[config.mk]
export PLATFORM = ihp-sg13g2
export DESIGN_NAME = mem_arb5
export DESIGN_NICKNAME = d
export VERILOG_FILES = /design/src/rtl/mem_arb5_pkg.sv /design/src/rtl/mem_arb5_rr_pick5.sv /design/src/rtl/mem_arb5.sv
export SDC_FILE = /design/constraint.sdc
export NUM_CORES = 1
export LEC_CHECK = 0
export BUFFER_PORTS_ARGS = -buffer_cell sg13g2_buf_2
export CAP_MARGIN = 40
export CELL_PAD_IN_SITES_DETAIL_PLACEMENT = 0
export CELL_PAD_IN_SITES_GLOBAL_PLACEMENT = 2
export CORE_ASPECT_RATIO = 0.75
export CORE_MARGIN = 35
export CORE_UTILIZATION = 35
export DETAILED_ROUTE_END_ITERATION = 12
export PLACE_DENSITY_LB_ADDON = 0.3
export SLEW_MARGIN = 20
export SYNTH_ARGS = -nofsm -noshare
export SYNTH_HDL_FRONTEND = slang
export SYNTH_SLANG_ARGS = --single-unit
export TNS_END_PERCENT = 50
[constraint.sdc]
create_clock -name clk -period 2.2 [get_ports clk]
set_input_delay 0.33 -clock clk [delete_from_list [all_inputs] [get_ports clk]]
set_output_delay 0.33 -clock clk [all_outputs]
set_load 0.02 [all_outputs]
[src/rtl/mem_arb5_pkg.sv]
// Shared definitions for the 5-requester memory arbiter: requester count,
// pointer width, FSM state encoding and small index helpers.
package mem_arb5_pkg;

  localparam int unsigned NREQ  = 5;
  localparam int unsigned PTR_W = 3;

  typedef enum logic {
    IDLE  = 1'b0,
    GRANT = 1'b1
  } state_t;

  // Index of the set bit in a one-hot requester vector (0 when none is set).
  function automatic logic [PTR_W-1:0] oh_to_idx(input logic [NREQ-1:0] oh);
    logic [PTR_W-1:0] idx;
    idx = '0;
    for (int i = 0; i < NREQ; i++) begin
      if (oh[i]) idx = PTR_W'(i);
    end
    return idx;
  endfunction

  // Next requester index, wrapping modulo NREQ.
  function automatic logic [PTR_W-1:0] ptr_inc(input logic [PTR_W-1:0] p);
    return (p >= PTR_W'(NREQ - 1)) ? '0 : p + PTR_W'(1);
  endfunction

endpackage

[src/rtl/mem_arb5_rr_pick5.sv]
// Combinational round-robin picker: one-hot winner among req, searching
// upward from index ptr and wrapping modulo NREQ.
module rr_pick5
  import mem_arb5_pkg::*;
(
  input  logic [NREQ-1:0]  req,
  input  logic [PTR_W-1:0] ptr,
  output logic [NREQ-1:0]  win
);

  logic             found;
  logic [PTR_W-1:0] idx;

  always_comb begin
    win   = '0;
    found = 1'b0;
    idx   = '0;
    for (int k = 0; k < NREQ; k++) begin
      idx = PTR_W'((32'(ptr) + 32'(k)) % NREQ);
      if (!found && req[idx]) begin
        win[idx] = 1'b1;
        found    = 1'b1;
      end
    end
  end

endmodule

[src/rtl/mem_arb5.sv]
// Round-robin 5-way memory arbiter with per-requester burst lock and a
// bounded beat count per grant; gnt drives the downstream one-hot mux selects.
module mem_arb5
  import mem_arb5_pkg::*;
#(
  parameter int unsigned MAX_BEATS = 16,
  parameter int unsigned CW        = 8
) (
  input  logic            clk,
  input  logic            reset,
  input  logic [NREQ-1:0] req,
  input  logic [NREQ-1:0] lock,
  input  logic            out_ready,
  output logic [NREQ-1:0] gnt,
  output logic            out_valid,
  output logic [NREQ-1:0] ack,
  output logic [CW-1:0]   beat_cnt
);

  state_t           state_q, state_d;
  logic [NREQ-1:0]  gnt_q, gnt_d;
  logic [PTR_W-1:0] ptr_q, ptr_d;
  logic [CW-1:0]    cnt_q, cnt_d;

  logic [PTR_W-1:0] g_idx;
  logic [PTR_W-1:0] rel_ptr;
  logic [PTR_W-1:0] arb_ptr;
  logic [NREQ-1:0]  win;
  logic             accept;
  logic             at_max;
  logic             rel;

  // Handshake is a pure function of the held grant and live inputs.
  assign ack       = gnt_q & req & {NREQ{out_ready}};
  assign out_valid = |(gnt_q & req);
  assign accept    = |ack;

  assign g_idx   = oh_to_idx(gnt_q);
  assign rel_ptr = ptr_inc(g_idx);
  assign at_max  = (cnt_q + CW'(1)) == CW'(MAX_BEATS);

  // One picker serves both paths: the stored pointer when idle, the
  // post-release pointer when a grant is being handed over.
  assign arb_ptr = (state_q == GRANT) ? rel_ptr : ptr_q;

  rr_pick5 u_pick (
    .req (req),
    .ptr (arb_ptr),
    .win (win)
  );

  always_comb begin
    state_d = state_q;
    gnt_d   = gnt_q;
    ptr_d   = ptr_q;
    cnt_d   = cnt_q;
    rel     = 1'b0;
    case (state_q)
      IDLE: begin
        if (|req) begin
          state_d = GRANT;
          gnt_d   = win;
          cnt_d   = '0;
        end
      end
      GRANT: begin
        // Release on abort, on an unlocked beat, or on the last allowed beat.
        rel = !(|(gnt_q & req)) ||
              (accept && (!(|(gnt_q & lock)) || at_max));
        if (rel) begin
          ptr_d   = rel_ptr;
          gnt_d   = win;
          cnt_d   = '0;
          state_d = (|req) ? GRANT : IDLE;
        end else if (accept) begin
          cnt_d = cnt_q + CW'(1);
        end
      end
      default: begin
        state_d = IDLE;
        gnt_d   = '0;
        cnt_d   = '0;
      end
    endcase
  end

  always_ff @(posedge clk) begin
    if (reset) begin
      state_q <= IDLE;
      gnt_q   <= '0;
      ptr_q   <= '0;
      cnt_q   <= '0;
    end else begin
      state_q <= state_d;
      gnt_q   <= gnt_d;
      ptr_q   <= ptr_d;
      cnt_q   <= cnt_d;
    end
  end

  assign gnt      = gnt_q;
  assign beat_cnt = cnt_q;

endmodule

==> qor.csv, run 1 <==
metric,value,unit
result of the run,"finished, final reports clean",
max-fanout violation count,0,
Floorplan Core Area,0.00824,mm²
library cell used as clock root buffer,sg13g2_buf_4,
leakage component of the power,0.296,µW
vias post-DR,2004,
compound-cell area share of the yosys netlist,23.1,%
clock latency on the worst-skew pair,190,ps
Final WS setup,132,ps
final worst path period share,94.0,%
ANT cells,0,
number of clock sinks,17,
DR WL/cell,28.0,µm
DRC violation total after the first TritonRoute iteration,110,
post-route ant nets,0,
part of the power in the clock network,10.1,%
Synthesis Warnings,1,
all-layer global routing usage,4.27,%
number of distinct library cell variants in the gate-level netlist after synthesis,32,
TritonCTS clock tree,done,
routability congestion estimate from global placement,0.497,
Post-Syn Instances,254,
residual DRC count,0,
arrival time at the worst endpoint,2090,ps
global-route congestion overflow total,0,
simple-gate share of the synthesized area,37.5,%
switching share of total power,44.2,%
Fmax achieved,484,MHz
die width,179,µm
"Data required, critical path",2220,ps
XOR/XNOR Fraction of Synth Area,3.26,%
worst vdd ir,3460,µV
pin count of the biggest net entering global routing,9,
Max-cap violations,0,
number of I/O pins,32,
"non-filler cells, final",312,
headroom to the max-slew limit,85.2,%
type of the most critical hold path,in -> reg,
row count,20,
layout overhead on the synthesized area,14.6,%
max-slew violation count,0,
"wirelength, routed",8740,µm
final critical-path required period,2070,ps
Inserted Clock Buffers,5,
number of tapcells,0,
post-synthesis mux area share,1.74,%
setup repair after global routing missed its margin,false,
first-pass GRT wire length,13400,µm
terminating pin of the worst hold path,gnt[0]$_SDFFE_PP0P_,
post-CTS sizing,0,
Pwr per Cell Area,458,mW/mm²
NumNets Final,324,
1st-pass router iterations,4,
Seq. cell area,833,µm²
Comb power frac,57.1,%
Flop pwr share,32.8,%
vias in the first global route,2071,
slew at the pin closest to its max-slew limit,370,ps
H-tree Lvls,2,
Filler cells,557,
Crit Path Max Fanout,8,
count of endpoints failing setup in the final report,0,
register clock-pin slew on the reported worst setup and hold paths,40,ps
"Worst Path Class, Setup",reg -> reg,
effective utilization at floorplan,37.9,%
post-route design area,0.00358,mm²
critical register-to-register path startpoint,state_q$_SDFF_PP0_,
cts-stage hold buffer count,0,
placement-stage worst setup slack,202,ps
clk_skew,5.91,ps
element type at the critical path start,register,
placed standard-cell area,0.00349,mm²
Vias/cell,6.42,
"buffers from clock root to sink, at most",2,
number of input and output port buffers inserted,31,
Post-Synthesis Mean Instance Area,12.3,µm²
number of cells traversed by the worst hold path,2,
Die H,152,µm
Yosys reg bits,17,
timing startpoint of the critical path,state_q$_SDFF_PP0_,
number of cells after detailed placement,304,
setup TNS,0,ps
endpoint class of the critical path,register,
setup slack on the worst flop-to-flop path,130,ps
sequential cell area fraction in the yosys report,26.7,%
hold violation total from the final report,0,
hold wc startpoint,reset,
number of cells traversed by the worst register-to-register path,10,
sw power,723,µW
combinational family with the most area after synthesis,simple AND/OR/NAND/NOR gates,
critical register-to-register path endpoint,gnt[3]$_SDFFE_PP0P_,
ratio of cells with drive above 1 in the final layout,12.8,%
floorplan die area,0.0272,mm²
internal cell power,913,µW
hpwl dp,7340,µm
post-CTS setup-driven buffer insertion count,0,
post-synthesis instance area,0.00312,mm²
area occupied by multi-input gates,0.00205,mm²
initial antenna violation count,0,
registers in the layout, summed over array words and instances (netlist names):
signal	flops
beat_cnt	8
gnt	5
ptr_q	3
state_q	1
worst max path at each step:
stage	endpoint	slack, ps	depth (start not counted)
finish	gnt[3]$_SDFFE_PP0P_	130	10
detailed placement	gnt[3]$_SDFFE_PP0P_	200	10
global route	gnt[1]$_SDFFE_PP0P_	20	10
global placement	gnt[3]$_SDFFE_PP0P_	150	10
floorplan	beat_cnt[6]$_SDFFE_PP0P_	470	9
CTS	gnt[3]$_SDFFE_PP0P_	180	10
critical path: stages, from the launching register on:
cell,delay [ps]
sg13g2_dfrbpq_1,270
sg13g2_buf_1,180
sg13g2_buf_1,120
sg13g2_nand2b_1,90
sg13g2_o21ai_1,190
sg13g2_nor2_1,230
sg13g2_nand2_1,210
sg13g2_and3_1,190
sg13g2_nor2_1,100
sg13g2_nand3_1,90
sg13g2_a221oi_1,210
cell families (layout without fill, tap and decap cells):
group | Yosys count | after routing
xor+xnor | 7 | 7
compound gates | 67 | 67
buf+inv | 29 | 71
other cells | 1 | 17
flops | 17 | 17
simple gates | 130 | 130
mux | 3 | 3
power groups by stage:
stage / clock (µW) / sequential [µW] / combinational [µW]
after CTS: 171 / 538 / 914
after detailed placement: 0 / 543 / 909
after global placement: 0 / 540 / 934
after global routing: 185 / 543 / 1020
final: 165 / 537 / 934
after floorplan: 0 / 543 / 686
synth_stat cells:
master / count / area share, %
sg13g2_nand3_1: 16 / 4.7
sg13g2_and2_1: 7 / 2.0
sg13g2_nor2_1: 33 / 7.7
sg13g2_a21o_1: 4 / 1.6
sg13g2_nor3_1: 12 / 3.5
sg13g2_nor2b_1: 6 / 1.7
sg13g2_a22oi_1: 9 / 3.1
sg13g2_and4_1: 2 / 0.93
sg13g2_nor4_1: 3 / 1.0
sg13g2_nand4_1: 5 / 1.7
sg13g2_mux2_1: 3 / 1.7
sg13g2_inv_2: 1 / 0.23
sg13g2_tiehi: 1 / 0.23
sg13g2_nand2_1: 17 / 4.0
sg13g2_inv_1: 16 / 2.8
sg13g2_nor3_2: 2 / 1.0
sg13g2_or3_1: 2 / 0.81
sg13g2_buf_8: 2 / 1.5
sg13g2_buf_2: 3 / 0.87
sg13g2_a221oi_1: 15 / 7.0
sg13g2_buf_4: 2 / 0.93
sg13g2_and3_1: 5 / 2.0
sg13g2_nand2b_1: 11 / 3.2
sg13g2_xnor2_1: 2 / 0.93
sg13g2_or2_2: 1 / 0.35
sg13g2_nand3b_1: 4 / 1.6
sg13g2_dfrbpq_1: 17 / 27
sg13g2_xor2_1: 5 / 2.3
sg13g2_buf_1: 5 / 1.2
sg13g2_a21oi_1: 14 / 4.1
sg13g2_o21ai_1: 25 / 7.3
sg13g2_or2_1: 4 / 1.2
per-layer routing:
| metal | wire (µm) | track usage (%) |
|---|---|---|
| Metal2 | 4210 | 9.48 |
| Metal3 | 4230 | 7.73 |
| Metal4 | 273 | 0 |
| Metal5 | 34 | 0 |
layout by cell type (no fill, tap or decap):
cell,n
sg13g2_xnor2_1,2
sg13g2_nand3_1,16
sg13g2_and4_1,2
sg13g2_nor3_1,12
sg13g2_nor2b_1,6
sg13g2_xor2_1,5
sg13g2_and2_1,7
sg13g2_tiehi,17
sg13g2_and3_1,5
sg13g2_inv_2,1
sg13g2_a221oi_1,15
sg13g2_nand2b_1,11
sg13g2_mux2_1,3
sg13g2_a22oi_1,9
sg13g2_or2_1,4
sg13g2_nand4_1,5
sg13g2_or3_1,2
sg13g2_dfrbpq_1,17
sg13g2_a21o_1,4
sg13g2_o21ai_1,25
sg13g2_buf_1,15
sg13g2_or2_2,1
sg13g2_buf_4,5
sg13g2_nand3b_1,4
sg13g2_buf_2,31
sg13g2_nand2_1,17
sg13g2_a21oi_1,14
sg13g2_nor3_2,2
sg13g2_nor4_1,3
sg13g2_nor2_1,33
sg13g2_inv_1,19
area by class of cell:
type                       instances  share of cell area [%]
tie                               17                    3.45
clock inverter                     3                   0.457
timing repair buffer              46                    10.9
clock buffer                       5                    2.03
sequential                        17                    23.3
inverter                          17                    2.64
multi-input combinational        207                    57.2
metrics by stage:
| step | power, µW | util, % | hold WS [ps] |
|---|---|---|---|
| after floorplan | 1230 | - | 319 |
| after global placement | 1470 | 42.3 | 342 |
| after detailed placement | 1450 | 42.3 | 347 |
| after CTS | 1620 | 43.4 | 310 |
| after global routing | 1750 | 43.4 | 307 |
| final | 1640 | 43.4 | 310 |
Note: power is estimated with default switching activity, not from simulation.
==> inputs of run 2 (changes only) <==
Settings changed: REMOVE_ABC_BUFFERS set to 1.
==> run 2 against run 1 <==
  * Via count shrank 1.7%
  * Utilization grew 0.11 points
  * Wire length shrank 0.27%
  * Clock power is essentially flat
  * Critical path depth shrank 1
  * Sequential power shrank 0.9%
  * Non-clock buffer count grew 1
  * Die area is the same
  * Sequential share of layout area shrank 0.059 points
  * Final cell count grew 0.32%
  * First-iteration DRC count grew 42%
  * Count of clock-buffer cells in the layout is the same
  * Critical endpoint is now gnt[2]$_SDFFE_PP0P_
  * Highest routed layer is now Metal4
==> qor.csv, run 2 (synthesized netlist as in run 1, its figures left out) <==
metric,value,unit,change
result of the run,"finished, final reports clean",,
all-layer global routing usage,4.25,%,-0.021 points
post-CTS sizing,0,,unchanged
Fmax achieved,511,MHz,+5.6%
Floorplan Core Area,0.00824,mm²,unchanged
post-CTS setup-driven buffer insertion count,0,,unchanged
"Data required, critical path",2240,ps,+20 ps
number of I/O pins,32,,unchanged
endpoint class of the critical path,register,,
Crit Path Max Fanout,8,,unchanged
final critical-path required period,1960,ps,-109 ps
global-route congestion overflow total,0,,unchanged
final worst path period share,89.0,%,-5.0 points
Finished Core Util,43.5,%,+0.11 points
residual DRC count,0,,unchanged
Max-cap violations,0,,unchanged
Die H,152,µm,unchanged
max-slew violation count,0,,unchanged
slew at the pin closest to its max-slew limit,344,ps,-26.2 ps
register clock-pin slew on the reported worst setup and hold paths,40,ps,about the same
Vias/cell,6.29,,-2.1%
1st-pass router iterations,4,,unchanged
"most common cell after layout, fill and taps aside",sg13g2_nor2_1,,
DRC violation total after the first TritonRoute iteration,156,,+42%
number of cells traversed by the worst register-to-register path,9,,-1
"wirelength, routed",8720,µm,-0.27%
TritonCTS clock tree,done,,
pin count of the biggest net entering global routing,9,,unchanged
"top library cells by usage in the layout, fill and taps aside","33 x sg13g2_nor2_1, 32 x sg13g2_buf_2, 25 x sg13g2_o21ai_1",,
library cell used as clock root buffer,sg13g2_buf_4,,
H-tree Lvls,2,,unchanged
number of cells traversed by the worst hold path,2,,unchanged
NumNets Final,325,,+0.31%
clk_skew,3.88,ps,-2.03 ps
clock latency on the worst-skew pair,180,ps,about the same
DR WL/cell,27.8,µm,-0.59%
number of clock sinks,17,,unchanged
number of flip-flops in the largest register,8,,unchanged
number of input and output port buffers inserted,31,,unchanged
cts-stage hold buffer count,0,,unchanged
hold violation total from the final report,0,,unchanged
"Worst Path Class, Setup",reg -> reg,,
worst vdd ir,4080,µV,+18%
type of the most critical hold path,in -> reg,,
layout overhead on the synthesized area,14.9,%,
post-route ant nets,0,,unchanged
arrival time at the worst endpoint,2000,ps,-90 ps
headroom to the max-slew limit,86.3,%,+1.0 points
count of endpoints failing setup in the final report,0,,unchanged
vias post-DR,1969,,-1.7%
die width,179,µm,unchanged
"buffers from clock root to sink, at most",2,,unchanged
ratio of cells with drive above 1 in the final layout,13.1,%,+0.28 points
row count,20,,unchanged
initial antenna violation count,0,,unchanged
hpwl dp,7290,µm,-0.65%
setup TNS,0,ps,unchanged
crit-path most repeated cell,sg13g2_a221oi_1,,
Pwr per Cell Area,459,mW/mm²,+0.32%
number of tapcells,0,,unchanged
Inserted Clock Buffers,5,,unchanged
max-fanout violation count,0,,unchanged
setup repair after global routing missed its margin,false,,
effective utilization at floorplan,37.9,%,unchanged
number of cells on the critical path,9,,-1
CP cell instances,buf_1 > inv_2 > nor3_2 > or2_2 > a221oi_1 > a21oi_1 > and4_1 > a221oi_1 > a221oi_1,,
floorplan die area,0.0272,mm²,unchanged
maximum cell stage delay along the critical path,270,ps,about the same
Buffers & Inverters on Critical Path,2,,unchanged
ANT cells,0,,unchanged
vias in the first global route,2082,,+0.53%
kind of cell adding the most delay to the critical path,simple AND/OR/NAND/NOR gates,,
element type at the critical path start,register,,
routability congestion estimate from global placement,0.479,,-3.6%
Crit-path slowest cell,sg13g2_a21oi_1,,
first-pass GRT wire length,13300,µm,-0.75%
final hold slack,320,ps,+9.89 ps
leakage component of the power,0.297,µW,about the same
-- run 2: cell types whose count changed in the layout (fill, tap and decap cells not counted), sizes merged --
cell | previous run | this run
buf | 51 | 52
-- run 2: layer usage --
layer,share of wire [%],vias up,track usage [%],routed length (µm)
Metal5,0,-,0,0
Metal4,3.3,0,0,289
Metal3,48,52,7.84,4200
Metal2,49,891,9.26,4230
Metal1,-,1026,-,-
-- run 2: layout make-up --
type	count	area, µm²
Timing Repair Buffer	47	399
Clock buffer	5	72.6
Multi-Input combinational cell	207	2050
Sequential cell	17	833
Inverter	17	94.3
Clock inverter	3	16.3
Tie cell	17	123
Fill cell	551	4650
-- run 2: worst register-to-register path, stage delays in order, from the launching register on --
cell,delay (ps)
sg13g2_dfrbpq_1,260
sg13g2_buf_1,190
sg13g2_inv_2,120
sg13g2_nor3_2,230
sg13g2_or2_2,170
sg13g2_a221oi_1,100
sg13g2_a21oi_1,270
sg13g2_and4_1,240
sg13g2_a221oi_1,90
sg13g2_a221oi_1,140
-- run 2: metrics by stage --
step / cell area (µm²) / setup slack, ps / total power, µW / instances
4_1_cts: 3560 / 186 / 1620 / 310
3_5_place_dp: 3470 / 223 / 1450 / 302
2_1_floorplan: 3100 / 553 / 1170 / 258
6_report: 3590 / 242 / 1650 / 313
5_1_grt: 3590 / 73.4 / 1760 / 313
3_3_place_gp: 3470 / 270 / 1470 / 302
-- run 2: worst paths after layout --
| check | from | to | slack [ps] |
|---|---|---|---|
| worst max register to register | state_q$_SDFF_PP0_ | gnt[2]$_SDFFE_PP0P_ | 240 |
| worst min-delay path | reset | gnt[0]$_SDFFE_PP0P_ | 320 |
| worst max-delay path | state_q$_SDFF_PP0_ | gnt[2]$_SDFFE_PP0P_ | 240 |
| worst min register to register | beat_cnt[7]$_SDFFE_PP0P_ | beat_cnt[7]$_SDFFE_PP0P_ | 350 |
-- run 2: report_power, final --
group	internal (µW)	switching [µW]	total (µW)
Combinational	350	600	951
Sequential	486	45.4	532
Clock	87.5	75.5	163
==> inputs of run 3 (changes only) <==
Settings changed: CORE_MARGIN 35 to not set, HOLD_SLACK_MARGIN set to 0.1, RECOVER_POWER set to 25.
==> run 3 against run 2 <==
  * Utilization decreased by 2.3 points
  * Critical endpoint is now gnt[4]$_SDFFE_PP0P_
  * Wire length shrank 5.3%
  * Critical path depth unchanged
  * First-iteration DRC count up 33%
  * Power fell by 1.1%
  * Combinational power is 2.2% lower
  * Sequential power about the same
  * Worst setup slack lost 41 ps
  * Cell area decreased by 1.1%
  * Register-to-register slack got worse by 40 ps
==> qor.csv, run 3 (synthesized netlist as in run 1, its figures left out) <==
metric,value,unit,change
placed standard-cell area,0.00347,mm²,about the same
Buffers & Inverters on Critical Path,2,,unchanged
residual DRC count,0,,unchanged
type of the most critical hold path,in -> reg,,
NumNets Final,322,,-0.92%
Crit-path slowest cell,sg13g2_o21ai_1,,
Final WS setup,201,ps,-40.7 ps
Die H,117,µm,-23%
Inserted Clock Buffers,5,,unchanged
DR WL/cell,26.6,µm,-4.4%
row count,21,,+5.0%
Pwr per Cell Area,459,mW/mm²,about the same
pin count of the biggest net entering global routing,9,,unchanged
setup repair after global routing missed its margin,false,,
worst vdd ir,2880,µV,-29%
global-route layer with the greatest usage,Metal2,,
final worst path period share,90.9,%,+1.8 points
"buffers from clock root to sink, at most",2,,unchanged
hold violation total from the final report,0,,unchanged
number of I/O pins,32,,unchanged
floorplan die area,0.0168,mm²,-38%
initial antenna violation count,0,,unchanged
register clock-pin slew on the reported worst setup and hold paths,40,ps,about the same
max-slew violation count,0,,unchanged
placement-stage worst setup slack,279,ps,+56.0 ps
setup slack on the worst flop-to-flop path,200,ps,-40 ps
arrival time at the worst endpoint,2040,ps,+40 ps
vias post-DR,1976,,+0.36%
library cell used as clock root buffer,sg13g2_buf_4,,
CP cell instances,buf_2 > inv_2 > nor3_2 > or2_2 > a221oi_1 > o21ai_1 > and4_1 > o21ai_1 > a221oi_1,,
clk_skew,5.06,ps,+1.17 ps
grt Metal4 use,0.498,%,+0.50 points
"top library cells by usage in the layout, fill and taps aside","33 x sg13g2_nor2_1, 25 x sg13g2_o21ai_1, 23 x sg13g2_buf_2",,
number of flip-flops in the largest register,8,,unchanged
Metal2 GRT Util,14.9,%,+5.7 points
ANT cells,0,,unchanged
number of tapcells,0,,unchanged
final hold slack,315,ps,-4.83 ps
all-layer global routing usage,6.73,%,+2.5 points
Floorplan Core Area,0.00861,mm²,+4.5%
layout overhead on the synthesized area,13.7,%,
Vias/cell,6.37,,+1.3%
post-route design area,0.00355,mm²,-1.1%
H-tree Lvls,2,,unchanged
Metal3 wire len,4010,µm,-4.5%
Fmax achieved,500,MHz,-2.0%
cts-stage hold buffer count,0,,unchanged
"most common cell after layout, fill and taps aside",sg13g2_nor2_1,,
post-route ant nets,0,,unchanged
post-CTS sizing,0,,unchanged
post-CTS setup-driven buffer insertion count,0,,unchanged
DRC violation total after the first TritonRoute iteration,207,,+33%
maximum cell stage delay along the critical path,330,ps,+60 ps
clock latency on the worst-skew pair,190,ps,about the same
first-pass GRT wire length,13100,µm,-2.0%
Max-cap violations,0,,unchanged
element type at the critical path start,register,,
total routed wire length on the Metal2 layer,3820,µm,-9.6%
setup TNS,0,ps,unchanged
Crit Path Max Fanout,8,,unchanged
headroom to the max-slew limit,86.5,%,+0.17 points
DR WL Metal4,381,µm,+32%
"Worst Path Class, Setup",reg -> reg,,
1st-pass router iterations,4,,unchanged
"Data required, critical path",2240,ps,about the same
ratio of cells with drive above 1 in the final layout,10.3,%,-2.8 points
endpoint class of the critical path,register,,
final critical-path required period,2000,ps,+40.7 ps
global-route congestion overflow total,0,,unchanged
slew at the pin closest to its max-slew limit,340,ps,-4.29 ps
post-layout total power,1630,µW,-1.1%
number of input and output port buffers inserted,31,,unchanged
routability congestion estimate from global placement,0.519,,+8.3%
kind of cell adding the most delay to the critical path,simple AND/OR/NAND/NOR gates,,
effective utilization at floorplan,36.2,%,-1.6 points
vias in the first global route,2024,,-2.8%
max-fanout violation count,0,,unchanged
number of clock sinks,17,,unchanged
TritonCTS clock tree,done,,
leakage component of the power,0.321,µW,+8.3%
count of endpoints failing setup in the final report,0,,unchanged
hpwl dp,6690,µm,-8.2%
global routing Metal3 resource utilization,11.8,%,+4.0 points
die width,144,µm,-20%
"wirelength, routed",8250,µm,-5.3%
result of the run,"finished, final reports clean",,
run 3: cell types whose count changed in the layout (fill, tap and decap cells not counted):
cell	previous run	this run
sg13g2_buf_2	32	23
sg13g2_buf_1	15	21
run 3: cell type report:
type	instances	area [µm²]
clock buffers	5	72.6
clock inverters	3	16.3
fillers	581	5060
inverters	17	94.3
multi-input cells	207	2050
flip-flops and latches	17	833
tie cells	17	123
repair buffers	44	361
run 3: power by group:
group	switching [µW]	internal (µW)
registers	47.7	487
logic	595	335
clock network	75.6	87.5
run 3: metrics by stage:
step	cells	util, %
after global routing	310	41.2
after detailed placement	302	40.3
final	310	41.2
after floorplan	258	-
after global placement	302	40.3
after CTS	310	41.4
run 3: worst reg2reg max path, stage delays in order, from the launching register on:
cell	delay (ps)
sg13g2_dfrbpq_1	260
sg13g2_buf_2	160
sg13g2_inv_2	100
sg13g2_nor3_2	240
sg13g2_or2_2	180
sg13g2_a221oi_1	100
sg13g2_o21ai_1	330
sg13g2_and4_1	270
sg13g2_o21ai_1	70
sg13g2_a221oi_1	150
run 3: final timing paths:
check	start	end	cells after the start
setup / recovery	state_q$_SDFF_PP0_	gnt[4]$_SDFFE_PP0P_	9
hold / removal	reset	gnt[2]$_SDFFE_PP0P_	2
setup reg to reg	state_q$_SDFF_PP0_	gnt[4]$_SDFFE_PP0P_	9
hold reg to reg	ptr_q[0]$_SDFFE_PP0P_	ptr_q[0]$_SDFFE_PP0P_	2
run 3: layer usage:
metal | vias up | share of wire [%]
Metal5 | - | 0.48
Metal3 | 56 | 49
Metal1 | 1017 | -
Metal4 | 2 | 4.6
Metal2 | 901 | 46
